<file path="config.mk">
export PLATFORM = ihp-sg13g2
export DESIGN_NAME = clock_display_mux
export DESIGN_NICKNAME = d
export VERILOG_FILES = /design/src/rtl/clock_display_mux.sv
export SDC_FILE = /design/constraint.sdc
export NUM_CORES = 1
export LEC_CHECK = 0
export ABC_AREA = 1
export BUFFER_PORTS_ARGS = -buffer_cell sg13g2_buf_2
export CELL_PAD_IN_SITES_DETAIL_PLACEMENT = 0
export CELL_PAD_IN_SITES_GLOBAL_PLACEMENT = 1
export CORE_MARGIN = 17
export CORE_UTILIZATION = 45
export CTS_CLUSTER_DIAMETER = 80
export DETAILED_ROUTE_END_ITERATION = 10
export HOLD_SLACK_MARGIN = 0.08
export PLACE_DENSITY = 0.83
export SYNTH_ARGS = -nofsm -noshare
export SYNTH_HDL_FRONTEND = slang
export SYNTH_SLANG_ARGS = --single-unit
export TNS_END_PERCENT = 10
</file>
<file path="constraint.sdc">
create_clock -name Clk -period 2.5 [get_ports Clk]
set_input_delay 0.125 -clock Clk [delete_from_list [all_inputs] [get_ports Clk]]
set_output_delay 0.125 -clock Clk [all_outputs]
set_load 0.1 [all_outputs]
</file>
<file path="src/rtl/clock_display_mux.sv">
// clock_display_mux: six-digit multiplexed 7-segment driver for HH.MM.SS.
// Captures the slow-domain time value safely, freezes it once per frame,
// converts each field to BCD and scans one digit per slot. Each slot opens
// with a short all-anodes-off gap to prevent ghosting between digits.
module clock_display_mux #(
  parameter int REFRESH_DIV = 100000,
  parameter int GUARD       = 4,
  parameter int ACTIVE_LOW  = 1,
  parameter int LZ_BLANK    = 1
) (
  input  logic       Clk,
  input  logic       reset,
  input  logic [5:0] seconds,
  input  logic [5:0] minutes,
  input  logic [4:0] hours,
  input  logic       dp_blink_en,
  output logic [6:0] seg,
  output logic       dp,
  output logic [5:0] an,
  output logic [2:0] digit_sel
);

  localparam int            PW        = $clog2(REFRESH_DIV);
  localparam logic [PW-1:0] LAST      = PW'(REFRESH_DIV - 1);
  localparam logic [PW-1:0] GUARD_END = PW'(GUARD);
  localparam logic          INV       = (ACTIVE_LOW != 0);
  localparam logic          LZ_ON     = (LZ_BLANK != 0);

  logic [16:0]   s1_reg, s2_reg, stable_reg, snapshot_reg;
  logic [PW-1:0] prescaler_reg;
  logic [2:0]    digit_sel_reg;
  logic [6:0]    seg_reg, seg_next;
  logic          dp_reg, dp_next;
  logic [5:0]    an_reg, an_next;

  logic          slot_end, frame_end;
  logic [5:0]    snap_sec, snap_min;
  logic [4:0]    snap_hr;
  logic [5:0]    field_val, field_max, bcd_digit;
  logic          lead_blank, in_guard;
  logic [6:0]    seg_hi;
  logic          dp_hi;
  logic [5:0]    an_hi;

  // Active-high segment pattern {g,f,e,d,c,b,a} for a decimal digit.
  function automatic logic [6:0] seg_code(input logic [5:0] d);
    case (d)
      6'd0:    seg_code = 7'h3F;
      6'd1:    seg_code = 7'h06;
      6'd2:    seg_code = 7'h5B;
      6'd3:    seg_code = 7'h4F;
      6'd4:    seg_code = 7'h66;
      6'd5:    seg_code = 7'h6D;
      6'd6:    seg_code = 7'h7D;
      6'd7:    seg_code = 7'h07;
      6'd8:    seg_code = 7'h7F;
      6'd9:    seg_code = 7'h6F;
      default: seg_code = 7'h00;
    endcase
  endfunction

  assign slot_end  = (prescaler_reg == LAST);
  assign frame_end = slot_end && (digit_sel_reg == 3'd5);

  // Two-stage capture; only a value seen identically on two edges is accepted.
  always_ff @(posedge Clk or posedge reset) begin
    if (reset) begin
      s1_reg     <= '0;
      s2_reg     <= '0;
      stable_reg <= '0;
    end else begin
      s1_reg <= {hours, minutes, seconds};
      s2_reg <= s1_reg;
      if (s1_reg == s2_reg) begin
        stable_reg <= s2_reg;
      end
    end
  end

  // Slot prescaler, digit scan index and once-per-frame snapshot.
  always_ff @(posedge Clk or posedge reset) begin
    if (reset) begin
      prescaler_reg <= '0;
      digit_sel_reg <= '0;
      snapshot_reg  <= '0;
    end else begin
      prescaler_reg <= slot_end ? '0 : prescaler_reg + PW'(1);
      if (slot_end) begin
        digit_sel_reg <= frame_end ? 3'd0 : digit_sel_reg + 3'd1;
      end
      if (frame_end) begin
        snapshot_reg <= stable_reg;
      end
    end
  end

  assign snap_sec = snapshot_reg[5:0];
  assign snap_min = snapshot_reg[11:6];
  assign snap_hr  = snapshot_reg[16:12];

  // Select the field for the current digit, convert to BCD and apply dash/blank rules.
  always_comb begin
    field_val = snap_sec;
    field_max = 6'd59;
    case (digit_sel_reg)
      3'd0, 3'd1: begin
        field_val = snap_sec;
        field_max = 6'd59;
      end
      3'd2, 3'd3: begin
        field_val = snap_min;
        field_max = 6'd59;
      end
      default: begin
        field_val = {1'b0, snap_hr};
        field_max = 6'd23;
      end
    endcase
    bcd_digit  = digit_sel_reg[0] ? (field_val / 6'd10) : (field_val % 6'd10);
    lead_blank = LZ_ON && (digit_sel_reg == 3'd5) && (snap_hr < 5'd10);
    if (field_val > field_max) begin
      seg_hi = 7'h40;
    end else if (lead_blank) begin
      seg_hi = 7'h00;
    end else begin
      seg_hi = seg_code(bcd_digit);
    end
    dp_hi = ((digit_sel_reg == 3'd2) || (digit_sel_reg == 3'd4)) &&
            (!dp_blink_en || !snap_sec[0]);
    in_guard = (prescaler_reg < GUARD_END);
    an_hi    = in_guard ? 6'd0 : (6'd1 << digit_sel_reg);
    seg_next = (in_guard ? 7'h00 : seg_hi) ^ {7{INV}};
    dp_next  = (in_guard ? 1'b0 : dp_hi) ^ INV;
    an_next  = an_hi ^ {6{INV}};
  end

  // Register the display drive so pins change cleanly once per clock.
  always_ff @(posedge Clk or posedge reset) begin
    if (reset) begin
      seg_reg <= {7{INV}};
      dp_reg  <= INV;
      an_reg  <= {6{INV}};
    end else begin
      seg_reg <= seg_next;
      dp_reg  <= dp_next;
      an_reg  <= an_next;
    end
  end

  assign seg       = seg_reg;
  assign dp        = dp_reg;
  assign an        = an_reg;
  assign digit_sel = digit_sel_reg;

endmodule

</file>
==> Word level (Yosys, flattened, before mapping) <==
Memories as Yosys holds them, arrays and structs flattened.
Index checks and enable logic that the tools add are counted.
{ "totals": {"reg_bits": 102, "mem_bits_ro": 112, "wordCells": 51, "memories": 1} }
{ "memory_table": {"columns": ["name", "words", "word_bits", "rd", "rd_ports_with_merged_regs", "write_ports", "line", "source"], "rows": [
  ["(no name shown)", 16, 7, 1, 0, 0, "47", "case (d)"]
]} }
{ "op_classes": {"addsub": 2, "div_mod_pow": 2, "magnitude_cmp": 3, "n_eq_ne": 7, "shifts": 1, "muxes": 11, "n_bitwise": 3, "n_reduce_logical": 12} }
{ "op_table": {"columns": ["op", "count"], "rows": [
  ["$mux W7", 4],
  ["$mux W6", 3],
  ["$add A17 B1 Y17 const B", 1],
  ["$eq A17 B17 Y1", 1],
  ["$eq A17 B17 Y1 const B", 1],
  ["$lt A17 B3 Y1 const B", 1],
  ["$mux W17", 1],
  ["$pmux W6 S2", 1],
  ["$not A7 Y7", 1],
  ["$div A6 B4 Y6 const B", 1],
  ["$eq A3 B2 Y1 const B", 2],
  ["$eq A3 B3 Y1 const B", 2],
  ["$gt A6 B6 Y1", 1],
  ["$mod A6 B4 Y6 const B", 1],
  ["$not A6 Y6", 1],
  ["$shl A1 B3 Y6 const A", 1],
  ["$lt A5 B4 Y1 const B", 1],
  ["$reduce_or A2 Y1", 2],
  ["$reduce_or A4 Y1", 1],
  ["$add A3 B1 Y3 const B", 1],
  ["$eq A3 B1 Y1 const B", 1],
  ["$logic_and A1 B1 Y1", 3],
  ["$logic_not A3 Y1", 1],
  ["$mux W3", 1],
  ["5 further kinds", 7]
]} }

==> Depth between registers and ports, before layout <==
Gate-level depths: netlist of run 1.
{ "logic_depth": {"word_depth": 11, "ltp_mapped": 23} }

==> Worst setup path before layout of run 1 <==
No wires, ideal clock.
{ "synth_path": {"path_kind": "reg2reg", "startpoint": "register digit_sel_reg[1] (netlist: digit_sel[1])", "endpoint": "register seg_reg[0] (netlist: seg[0])", "setup_time_ns": 0.130, "arrival_ns": 1.880, "path_slack_ns": 0.490, "path_stages_with_launch": 18, "path_buffers": 1, "synth_period_minus_slack_ns": 2.010, "path_cell_list": "dfrbpq_1 buf_16 nand2_2 o21ai_1 inv_2 nand2_2 nand3_1 nand2_2 nand2_2 nand2_2 nand3_1 nand2_2 nand2_2 o21ai_1 nand2b_1 nor2b_2 nor2b_2 a21oi_1"} }
{ "synth_via": {"elab_chain_cells": 11, "elab_cells_between_ends": 22, "cone_classes": "div (2); order compare (1); eq/ne (4); mux (7); bitwise (1); reduce/logical (6); memory (1)"} }
{ "synth_rtl": {"columns": ["item", "line", "source"], "rows": [
  ["start: declaration", "31", "logic [2:0] digit_sel_reg;"],
  ["start signal: assignment", "89", "digit_sel_reg <= frame_end ? 3'd0 : digit_sel_reg + 3'd1;"],
  ["$eq A3 B2 Y1 (tied with other cells)", "105", "case (digit_sel_reg)"],
  ["$reduce_or A2 Y1", null, null],
  ["$pmux W6 S2", "105", null],
  ["$mod A6 B4 Y6 or $div A6 B4 Y6 (tied branches)", "119", "bcd_digit = digit_sel_reg[0] ? (field_val / 6'd10) : (field_val % 6'd10);"],
  ["$mux W6", "119", null],
  ["$mem_v2 Z16 W7 or $logic_not A2 Y1 (tied branches)", null, null],
  ["$mux W7", "47", null],
  ["$mux W7", "123", "end else if (lead_blank) begin"],
  ["$mux W7 *", "121", "if (field_val > field_max) begin"],
  ["$mux W7 *", "132", "seg_next = (in_guard ? 7'h00 : seg_hi) ^ {7{INV}};"],
  ["$not A7 Y7 (no source line) *", null, null],
  ["end signal: assignment", "140", "seg_reg <= {7{INV}};"],
  ["end signal: assignment", "144", "seg_reg <= seg_next;"],
  ["end: declaration", "32", "logic [6:0] seg_reg, seg_next;"]
]} }
Every way passes the cells marked *; elsewhere a longest branch is shown, timed or not.
A chain may end at the register's enable or synchronous reset.

==> Final worst setup path of run 1 <==
{ "layout_path": {"startpoint": "register digit_sel_reg[2] (netlist: digit_sel[2])", "endpoint": "register seg_reg[0] (netlist: seg[0])"} }
The elaborated chain is that of the path after synthesis.

==> impl_metrics.ini, run 1 <==
[run_status]
status = complete, but fails checks
violations = fanout limit

[floorplanning]
design.die.area_um2 = 27570
tap_cells = 0
start_util = 0.4643
core_um2 = 16900
die_x_um = 166.1
die_y_um = 166.1
rows = 34
io_pins = 37

[place]
place_congestion = 0.4803
dp_slack_ns = 0.4685
dpl.hpwl_um = 7758
io_buffers = 36

[worst_setup_path]
cp_cell_sequence = buf_1 -> nor2_2 -> nand2_1 -> nand3_1 -> nand3_1 -> nand3_1 -> nand2_2 -> nand2_2 -> nand2_2 -> nand3_1 -> nand2_2 -> nand2_2 -> o21ai_1 -> nand2b_1 -> nor2b_2 -> nor2b_2 -> a21oi_1
timing.rr.start = digit_sel[2]
crit_fanout = 7
crit_top_cell = nand2_2
endpoint_kind = register
start_kind = register
critPathKind = reg2reg
cpMaxStageDelayCell = dfrbpq_1
crit_family = simple AND/OR/NAND/NOR gates
rrSetupSlack_ns = 0.42
r2r-end = seg[0]
cp_num_buf_inv = 1
worst-path-stages = 17
required_ns = 2.70
rr_worst_depth = 17
critPathArrivalTime_ns = 2.28
critPathMaxStageDelay_ns = 0.29

[global_route]
overflow = 0
grt_pass1_vias = 2870
grt.total_usage = 0.05485
grt_max_degree = 17
grt_pass1_wl_um = 17590
antenna_found_initial = 0

[timing]
timing.fmax_mhz = 480.4
final.setup.tns_ns = 0
drv_fanout = 1
worstMarginPinSlew_ns = 0.2775
rsz0062_at_grt = false
finalSetupViolCount = 0
finalHoldViolCount = 0
maxSlewViolCount = 0
timing.slew.headroom = 0.8893
post-route-period-util = 0.8327
fin_ws_ns = 0.4183
fin_skew_ns = 0.005328
fin_crit_ns = 2.082

[logic_synthesis]
yosysWarnings = 1
ys_ff_latch = 102
synth_cell_types = 32
synth.avg_cell_area_um2 = 20.02
seq_area_frac_synth = 0.6368
syn-num-nets = 412
synth_area_um2 = 7847
syn_inst = 392

[routing]
ant_nets = 0
drc = 0
firstDrtPassIters = 4
via_per_inst = 5.604
vias = 2746
initialDrtViolationCount = 145
routed_wl_um = 10350
wl_per_cell_um = 21.13

[cts]
cts_max_path_buffers = 2
htree_levels = 4
cts_resized = 0
cts.sinks = 102
cts_made_buffers = 17
clk_pin_slew_ns = 0.04
root_buffer = buf_4
clock_latency_ns = 0.34
cts_tree = built

[pwr]
power.density_nw_per_um2 = 350.9
irDropWorstVdd_mv = 3.481
total_leakage_power_uw = 0.5552

[hold_path]
hp-class = in2async

[layout]
fillers = 890
drive_above_1_share = 0.1612
fin_util = 0.5297
diodes = 0
area_growth_syn_to_layout_pct = 14.10
nets = 502

[job]
drv_cap = 0
==> metrics by stage <==
stage | cells | hold WS [ns] | power (µW) | instance area (µm²)
floorplan | 392 | 0.1572 | 2257 | 7847
global placement | 445 | 0.2064 | 2270 | 8214
detailed placement | 445 | 0.2056 | 2273 | 8214
CTS | 490 | 0.1807 | 3165 | 8954
global route | 490 | 0.1930 | 3236 | 8954
finish | 490 | 0.1723 | 3142 | 8954
==> Yosys cell counts <==
master / count / area share
o21ai_1: 19 / 0.022
and3_1: 1 / 0.0016
nor4_1: 6 / 0.0083
buf_4: 1 / 0.0018
nand2_1: 42 / 0.039
xor2_1: 7 / 0.013
a221oi_1: 2 / 0.0037
nor3_1: 9 / 0.010
nand2_2: 13 / 0.018
a21oi_2: 1 / 0.0018
a22oi_1: 5 / 0.0069
nor2b_1: 6 / 0.0069
nand3_1: 20 / 0.023
inv_8: 1 / 0.0023
a21oi_1: 7 / 0.0081
dfrbpq_1: 102 / 0.64
and2_1: 1 / 0.0012
nor2_1: 24 / 0.022
buf_1: 4 / 0.0037
nor3_2: 2 / 0.0042
nor2_2: 4 / 0.0055
inv_2: 1 / 0.00092
mux2_1: 26 / 0.060
inv_1: 56 / 0.039
nand2b_2: 1 / 0.0018
buf_16: 2 / 0.012
nand4_1: 5 / 0.0069
xnor2_1: 12 / 0.022
mux2_2: 1 / 0.0025
nand3b_1: 2 / 0.0032
nor2b_2: 2 / 0.0032
nand2b_1: 7 / 0.0081
==> cells by family (layout without fill, tap and decap cells) <==
logic type | Yosys count | in the layout | synth area share
AND/OR/NAND/NOR | 145 | 145 | 0.1637
flip-flops | 102 | 102 | 0.6368
buffers and inverters | 65 | 163 | 0.05919
AO/OA/AOI/OAI | 34 | 34 | 0.04252
multiplexers | 27 | 27 | 0.06266
XOR/XNOR | 19 | 19 | 0.03515
==> routing by layer <==
metal | share of wire | track usage | routed length (µm)
Metal4 | 0.021 | 0.001643 | 220
Metal2 | 0.55 | 0.1411 | 5655
Metal5 | 0 | 0 | 0
Metal3 | 0.43 | 0.08386 | 4477
==> report_power, final <==
part,switching [µW],internal (µW)
clock,380,495
sequential,9.79,2190
combinational,32.6,35.0
==> worst max-delay path by stage <==
| stage | from | to | slack [ns] |
|---|---|---|---|
| after floorplan | reset | an[0] | 0.41 |
| after global placement | digit_sel[2] | seg[0] | 0.60 |
| after detailed placement | digit_sel[2] | seg[0] | 0.47 |
| after CTS | digit_sel[2] | seg[0] | 0.45 |
| after global routing | digit_sel[2] | seg[1] | 0.17 |
| final | digit_sel[2] | seg[0] | 0.42 |
==> timing repair <==
action,4_1_cts,5_1_grt
hold endpoints to repair,18,0
hold buffers,18,0
setup buffers,0,0
==> tightest hold or removal path: stages <==
cell and delay, ns:
buf_2 0.06, inv_1 0.06, buf_1 0.14
==> layout make-up <==
type | count | area, µm² | area share
inverter | 58 | 330.2 | 0.03688
clock inverter | 10 | 54.43 | 0.006079
multi-input combinational | 225 | 2386 | 0.2665
sequential | 102 | 4997 | 0.5581
timing repair buffer | 78 | 794.7 | 0.08875
clock buffer | 17 | 391.9 | 0.04377
==> layout by cell type, fill, tap and decap left out <==
| cell type | instances |
|---|---|
| dfrbpq_1 | 102 |
| inv_1 | 66 |
| nand2_1 | 42 |
| buf_2 | 36 |
| mux2_1 | 26 |
| nor2_1 | 24 |
| buf_1 | 24 |
| nand3_1 | 20 |
| o21ai_1 | 19 |
| dlygate4sd3_1 | 18 |
| buf_8 | 16 |
| nand2_2 | 13 |
| xnor2_1 | 12 |
| nor3_1 | 9 |
| nand2b_1 | 7 |
| a21oi_1 | 7 |
| xor2_1 | 7 |
| nor2b_1 | 6 |
| nor4_1 | 6 |
| nand4_1 | 5 |
| a22oi_1 | 5 |
| nor2_2 | 4 |
| a221oi_1 | 2 |
| nand3b_1 | 2 |
| nor2b_2 | 2 |
| nor3_2 | 2 |
| inv_8 | 1 |
| a21oi_2 | 1 |
| inv_2 | 1 |
| nand2b_2 | 1 |
| mux2_2 | 1 |
| and3_1 | 1 |
| and2_1 | 1 |
| buf_4 | 1 |
Power figures use the tool's default switching activity.
==> run 2: changes to the inputs <==
ABC_AREA = 0   (was 1)
PLACE_DENSITY = 0.82   (was 0.83)
clock period = 2 ns   (was 2.5 ns; I/O delays follow)
==> impl_metrics.ini, run 2 <==
[run_status]
status = complete, but fails checks
violations = fanout limit

[timing]
fin_ws_ns = 0.2476
timing.fmax_mhz = 570.6
post-route-period-util = 0.8762
maxSlewViolCount = 0
drv_fanout = 1
final.setup.tns_ns = 0
finalHoldViolCount = 0
fin_skew_ns = 0.002552
finalSetupViolCount = 0
rsz0062_at_grt = false
fin_crit_ns = 1.752
timing.slew.headroom = 0.8837
worstMarginPinSlew_ns = 0.2916

[worst_setup_path]
endpoint_kind = register
crit_fanout = 8
critPathMaxStageDelay_ns = 0.27
critPathArrivalTime_ns = 1.97
critPathKind = reg2reg
cpMaxStageDelayCell = a221oi_1
required_ns = 2.22
start_kind = register
cp_cell_sequence = buf_1 -> nor2_1 -> a221oi_1 -> a21oi_1 -> or3_1 -> o21ai_1 -> and2_1 -> mux2_1 -> a21oi_2

[global_route]
grt_pass1_vias = 3081
grt.total_usage = 0.05745
overflow = 0
grt_pass1_wl_um = 19080
antenna_found_initial = 0
grt_max_degree = 17

[layout]
diodes = 0
final_common_cell = dfrbpq_1
fillers = 958
nets = 494
area_growth_syn_to_layout_pct = 14.31
drive_above_1_share = 0.1245
final_cell_mix = dfrbpq_1, mux2_1, buf_2

[logic_synthesis]
synthFlopType = dfrbpq_1
yosysWarnings = 1
seq_area_frac_synth = 0.6128
synth.avg_cell_area_um2 = 21.29
syn-num-nets = 403
yosys-top-cells-area = dfrbpq_1, mux2_1, xnor2_1
yosysMostFrequentCell = dfrbpq_1
synth_cell_types = 31
netlist.area_leader.share = 0.6128
synth_area_um2 = 8154
syn_inst = 383
synth_top_area_cell = dfrbpq_1
ys_ff_latch = 102
synthTopCellsByCount = dfrbpq_1, mux2_1, nand2_1

[routing]
firstDrtPassIters = 4
via_per_inst = 6.052
vias = 2917
drc = 0
ant_nets = 0
routed_wl_um = 11390
initialDrtViolationCount = 143
wl_per_cell_um = 23.63

[cts]
postCtsSetupBuffers = 0
cts_resized = 0
cts_tree = built
cts.sinks = 102
cts_hold_buf = 19
cts_made_buffers = 17
clk_pin_slew_ns = 0.04
cts_max_path_buffers = 2
htree_levels = 4
clock_latency_ns = 0.33
root_buffer = buf_4

[floorplanning]
core_um2 = 17720
rows = 35
start_util = 0.4602
die_y_um = 168.6
io_pins = 37
design.die.area_um2 = 28430
die_x_um = 168.6
tap_cells = 0

[place]
dpl.hpwl_um = 8660
place_congestion = 0.4967
dp_slack_ns = 0.2722
io_buffers = 36

[hold_path]
hp-class = reg2reg

[pwr]
combinationalPowerShare = 0.021
power.density_nw_per_um2 = 420.9
total_leakage_power_uw = 0.5804
internal_power_uw = 3401
swShare = 0.1328
p_seq_frac = 0.701
clock_power_share = 0.278
irDropWorstVdd_mv = 2.432
p_switching_uw = 521.0

[job]
drv_cap = 0
[run 2: changes by cell type in the layout (fill, tap and decap cells not counted), moves of 5 or more]
| cell | before | now |
|---|---|---|
| nand2_1 | 42 | 26 |
| xnor2_1 | 12 | 25 |
| inv_1 | 66 | 28 |
| a21oi_1 | 7 | 12 |
| nand2_2 | 13 | 0 |
| nand3_1 | 20 | 12 |
| and2_1 | 1 | 9 |
| xor2_1 | 7 | 12 |
| mux2_1 | 26 | 43 |
| buf_1 | 24 | 29 |
[run 2: area by class of cell]
type	instances	area [µm²]	area share
Clock buffer	17	391.9	0.04205
Clock inverter	10	54.43	0.005840
Inverter	19	105.2	0.01129
Multi-Input combinational cell	248	2907	0.3119
Sequential cell	102	4997	0.5361
Timing Repair Buffer	86	865.5	0.09286
[run 2: final timing paths]
kind                       cells past startpoint  slack [ns]             to          from
setup / recovery                               9        0.25         seg[6]  digit_sel[2]
hold / removal                                 0        0.21     s2_reg[13]    s1_reg[13]
setup reg to reg                               9        0.25         seg[6]  digit_sel[2]
hold reg to reg                                0        0.21     s2_reg[13]    s1_reg[13]
max in group asynchronous                      6        0.97  stable_reg[4]         reset
min in group asynchronous                      3        0.39     s1_reg[15]         reset
[run 2: worst max-delay path: cells and delay by family (launching register included)]
kind                   cells  cell delay [ns]
buffers and inverters      1             0.19
DFF                        1             0.25
and+or+nand+nor            3             0.43
muxes                      1             0.11
AOI/OAI and AO/OA          4             0.64
[run 2: stage by stage]
step | area (µm²) | power, µW | hold WS [ns] | utilization | instances
CTS | 9321 | 3957 | 0.2052 | 0.5261 | 482
finish | 9321 | 3923 | 0.2127 | 0.5261 | 482
global placement | 8564 | 2837 | 0.1909 | 0.4834 | 436
detailed placement | 8564 | 2840 | 0.1910 | 0.4834 | 436
global route | 9321 | 4044 | 0.1926 | 0.5261 | 482
floorplan | 8156 | 2812 | 0.1322 | - | 383
[run 2: power groups by stage]
stage          Clock, µW  Combinational (µW)  Sequential [µW]
6_report            1090                83.6             2750
5_1_grt             1200                92.1             2750
4_1_cts             1120                84.9             2750
3_5_place_dp           0                62.3             2780
3_3_place_gp           0                60.9             2780
2_1_floorplan          0                35.1             2780
[run 2: cell families after synthesis]
logic type	synth area share
xor+xnor	0.06587
flops	0.6128
mux	0.1006
compound gates	0.05317
simple gates	0.1369
buf+inv	0.03071
[run 2: per-layer routing]
metal,up-vias,GRT usage,wire length [µm]
Metal5,-,0,0
Metal4,0,0,215
Metal3,51,0.08512,4819
Metal2,1280,0.1527,6356
Metal1,1586,-,-
==> run 3: changes to the inputs <==
GPL_TIMING_DRIVEN = 0   (was unset)
==> impl_metrics.ini, run 3 (synthesis results as in run 2) <==
[layout]
nets = 507
fin_area_um2 = 9468
final_common_cell = dfrbpq_1
area_growth_syn_to_layout_pct = 16.11
diodes = 0
final_cell_mix = dfrbpq_1, buf_2, mux2_1
drive_above_1_share = 0.1455

[routing]
firstDrtPassIters = 5
ant_nets = 0
via_per_inst = 5.956
wl_metal4_um = 305
initialDrtViolationCount = 173
metal2Wirelength_um = 6342
drc = 0
wl_metal3_um = 4959
routed_wl_um = 11610
vias = 2948
wl_per_cell_um = 23.45

[pwr]
irDropWorstVdd_mv = 2.736
power.density_nw_per_um2 = 414.7
total_leakage_power_uw = 0.5783
finalPower_uw = 3926

[global_route]
grt.total_usage = 0.05874
grt_pass1_vias = 3196
grt_pass1_wl_um = 19390
overflow = 0
antenna_found_initial = 0
grt_max_degree = 17

[timing]
maxSlewViolCount = 0
timing.slew.headroom = 0.8775
rsz0062_at_grt = false
drv_fanout = 1
fin_crit_ns = 1.822
finalHoldViolCount = 0
fin_skew_ns = 0.01084
post-route-period-util = 0.9109
finalSetupViolCount = 0
worstMarginPinSlew_ns = 0.3071
timing.fmax_mhz = 548.9

[cts]
cts_tree = built
clock_latency_ns = 0.34
clk_pin_slew_ns = 0.04
htree_levels = 4
cts_max_path_buffers = 2
cts_made_buffers = 17
root_buffer = buf_4
cts.sinks = 102

[place]
dpl.hpwl_um = 8975
place_congestion = 0.4851
postPlaceCellArea_um2 = 8693
io_buffers = 36

[worst_setup_path]
worst-path-stages = 10
cpMaxStageDelayCell = or4_1
start_kind = register
critPathMaxStageDelay_ns = 0.23
cp_cell_sequence = or4_1 -> nor4_2 -> and4_1 -> buf_2 -> buf_2 -> and3_1 -> buf_2 -> buf_4 -> buf_2 -> mux2_1
critPathArrivalTime_ns = 2.04
crit_family = simple AND/OR/NAND/NOR gates
rr_worst_depth = 10
crit_fanout = 8
endpoint_kind = register
crit_top_cell = buf_2
required_ns = 2.21
cp_num_buf_inv = 5
critPathKind = reg2reg

[floorplanning]
die_x_um = 168.6
io_pins = 37
die_y_um = 168.6
design.die.area_um2 = 28430
rows = 35
tap_cells = 0
start_util = 0.4602
core_um2 = 17720

[hold_path]
hp-class = in2async

[job]
drv_cap = 0

[run_status]
violations = fanout limit
status = complete, but fails checks
==> run 3: changes by cell type in the layout (fill, tap and decap cells not counted) <==
| cell | before | now |
|---|---|---|
| buf_2 | 38 | 45 |
| buf_1 | 29 | 32 |
| buf_4 | 1 | 4 |
| buf_8 | 16 | 17 |
| dlygate4sd3_1 | 19 | 18 |
| nor4_1 | 8 | 7 |
| nor4_2 | 0 | 1 |
==> run 3: report_power, final <==
part	internal, µW	switching (µW)	total [µW]
Sequential	2740	12.4	2750
Clock	618	474	1090
Combinational	45.4	39.0	84.4
Total	3400	525	3930
==> run 3: routing by layer <==
metal   part of all wire  track usage  vias to the layer above
Metal1                 -            -                     1623
Metal2              0.55       0.1506                     1270
Metal3              0.43      0.09124                       55
Metal4             0.026            0                        0
Metal5                 0            0                        -
==> run 3: path summary, 6_finish.rpt <==
kind,startpoint,slack (ns),to
worst max-delay path,prescaler_reg[14],0.18,snapshot_reg[5]
worst min-delay path,reset,0.17,seg[6]
worst max register to register,prescaler_reg[14],0.18,snapshot_reg[5]
worst min register to register,s1_reg[13],0.21,s2_reg[13]
max in group asynchronous,reset,1.17,snapshot_reg[3]
min in group Clk,s1_reg[13],0.21,s2_reg[13]
==> run 3: worst reg2reg max path: stages (launching register included) <==
cell and delay [ns]:
dfrbpq_1 0.21, or4_1 0.23, nor4_2 0.13, and4_1 0.17, buf_2 0.08, buf_2 0.12
and3_1 0.14, buf_2 0.15, buf_4 0.13, buf_2 0.14, mux2_1 0.18
==> run 3: final cells by class <==
class | count | area [µm²]
fill | 921 | 8250
sequential | 102 | 4997
multi-input combinational | 248 | 2918
timing repair buffer | 85 | 854.6
clock buffer | 17 | 391.9
buffer | 14 | 147.0
inverter | 19 | 105.2
clock inverter | 10 | 54.43
==> run 3: metrics by stage <==
stage          hold WS (ns)  setup TNS, ns  worst slack, ns  std cells  utilization
2_1_floorplan        0.1322              0           0.1305        383            -
3_3_place_gp         0.1907              0           0.3192        419       0.4788
3_5_place_dp         0.1912     -0.0002853       -0.0002853        448       0.4906
4_1_cts              0.1842              0          0.02730        493       0.5325
5_1_grt              0.1711              0          0.03057        495       0.5344
6_report             0.1705              0           0.1782        495       0.5344
==> run 3: repair_timing <==
| item | 4_1_cts | 5_1_grt |
|---|---|---|
| pin swaps | 0 | 1 |
| hold endpoints to repair | 18 | 0 |
| hold buffers | 18 | 0 |
| setup buffers | 0 | 2 |
| resized for setup | 1 | 4 |
| setup endpoints to repair | 8 | 10 |
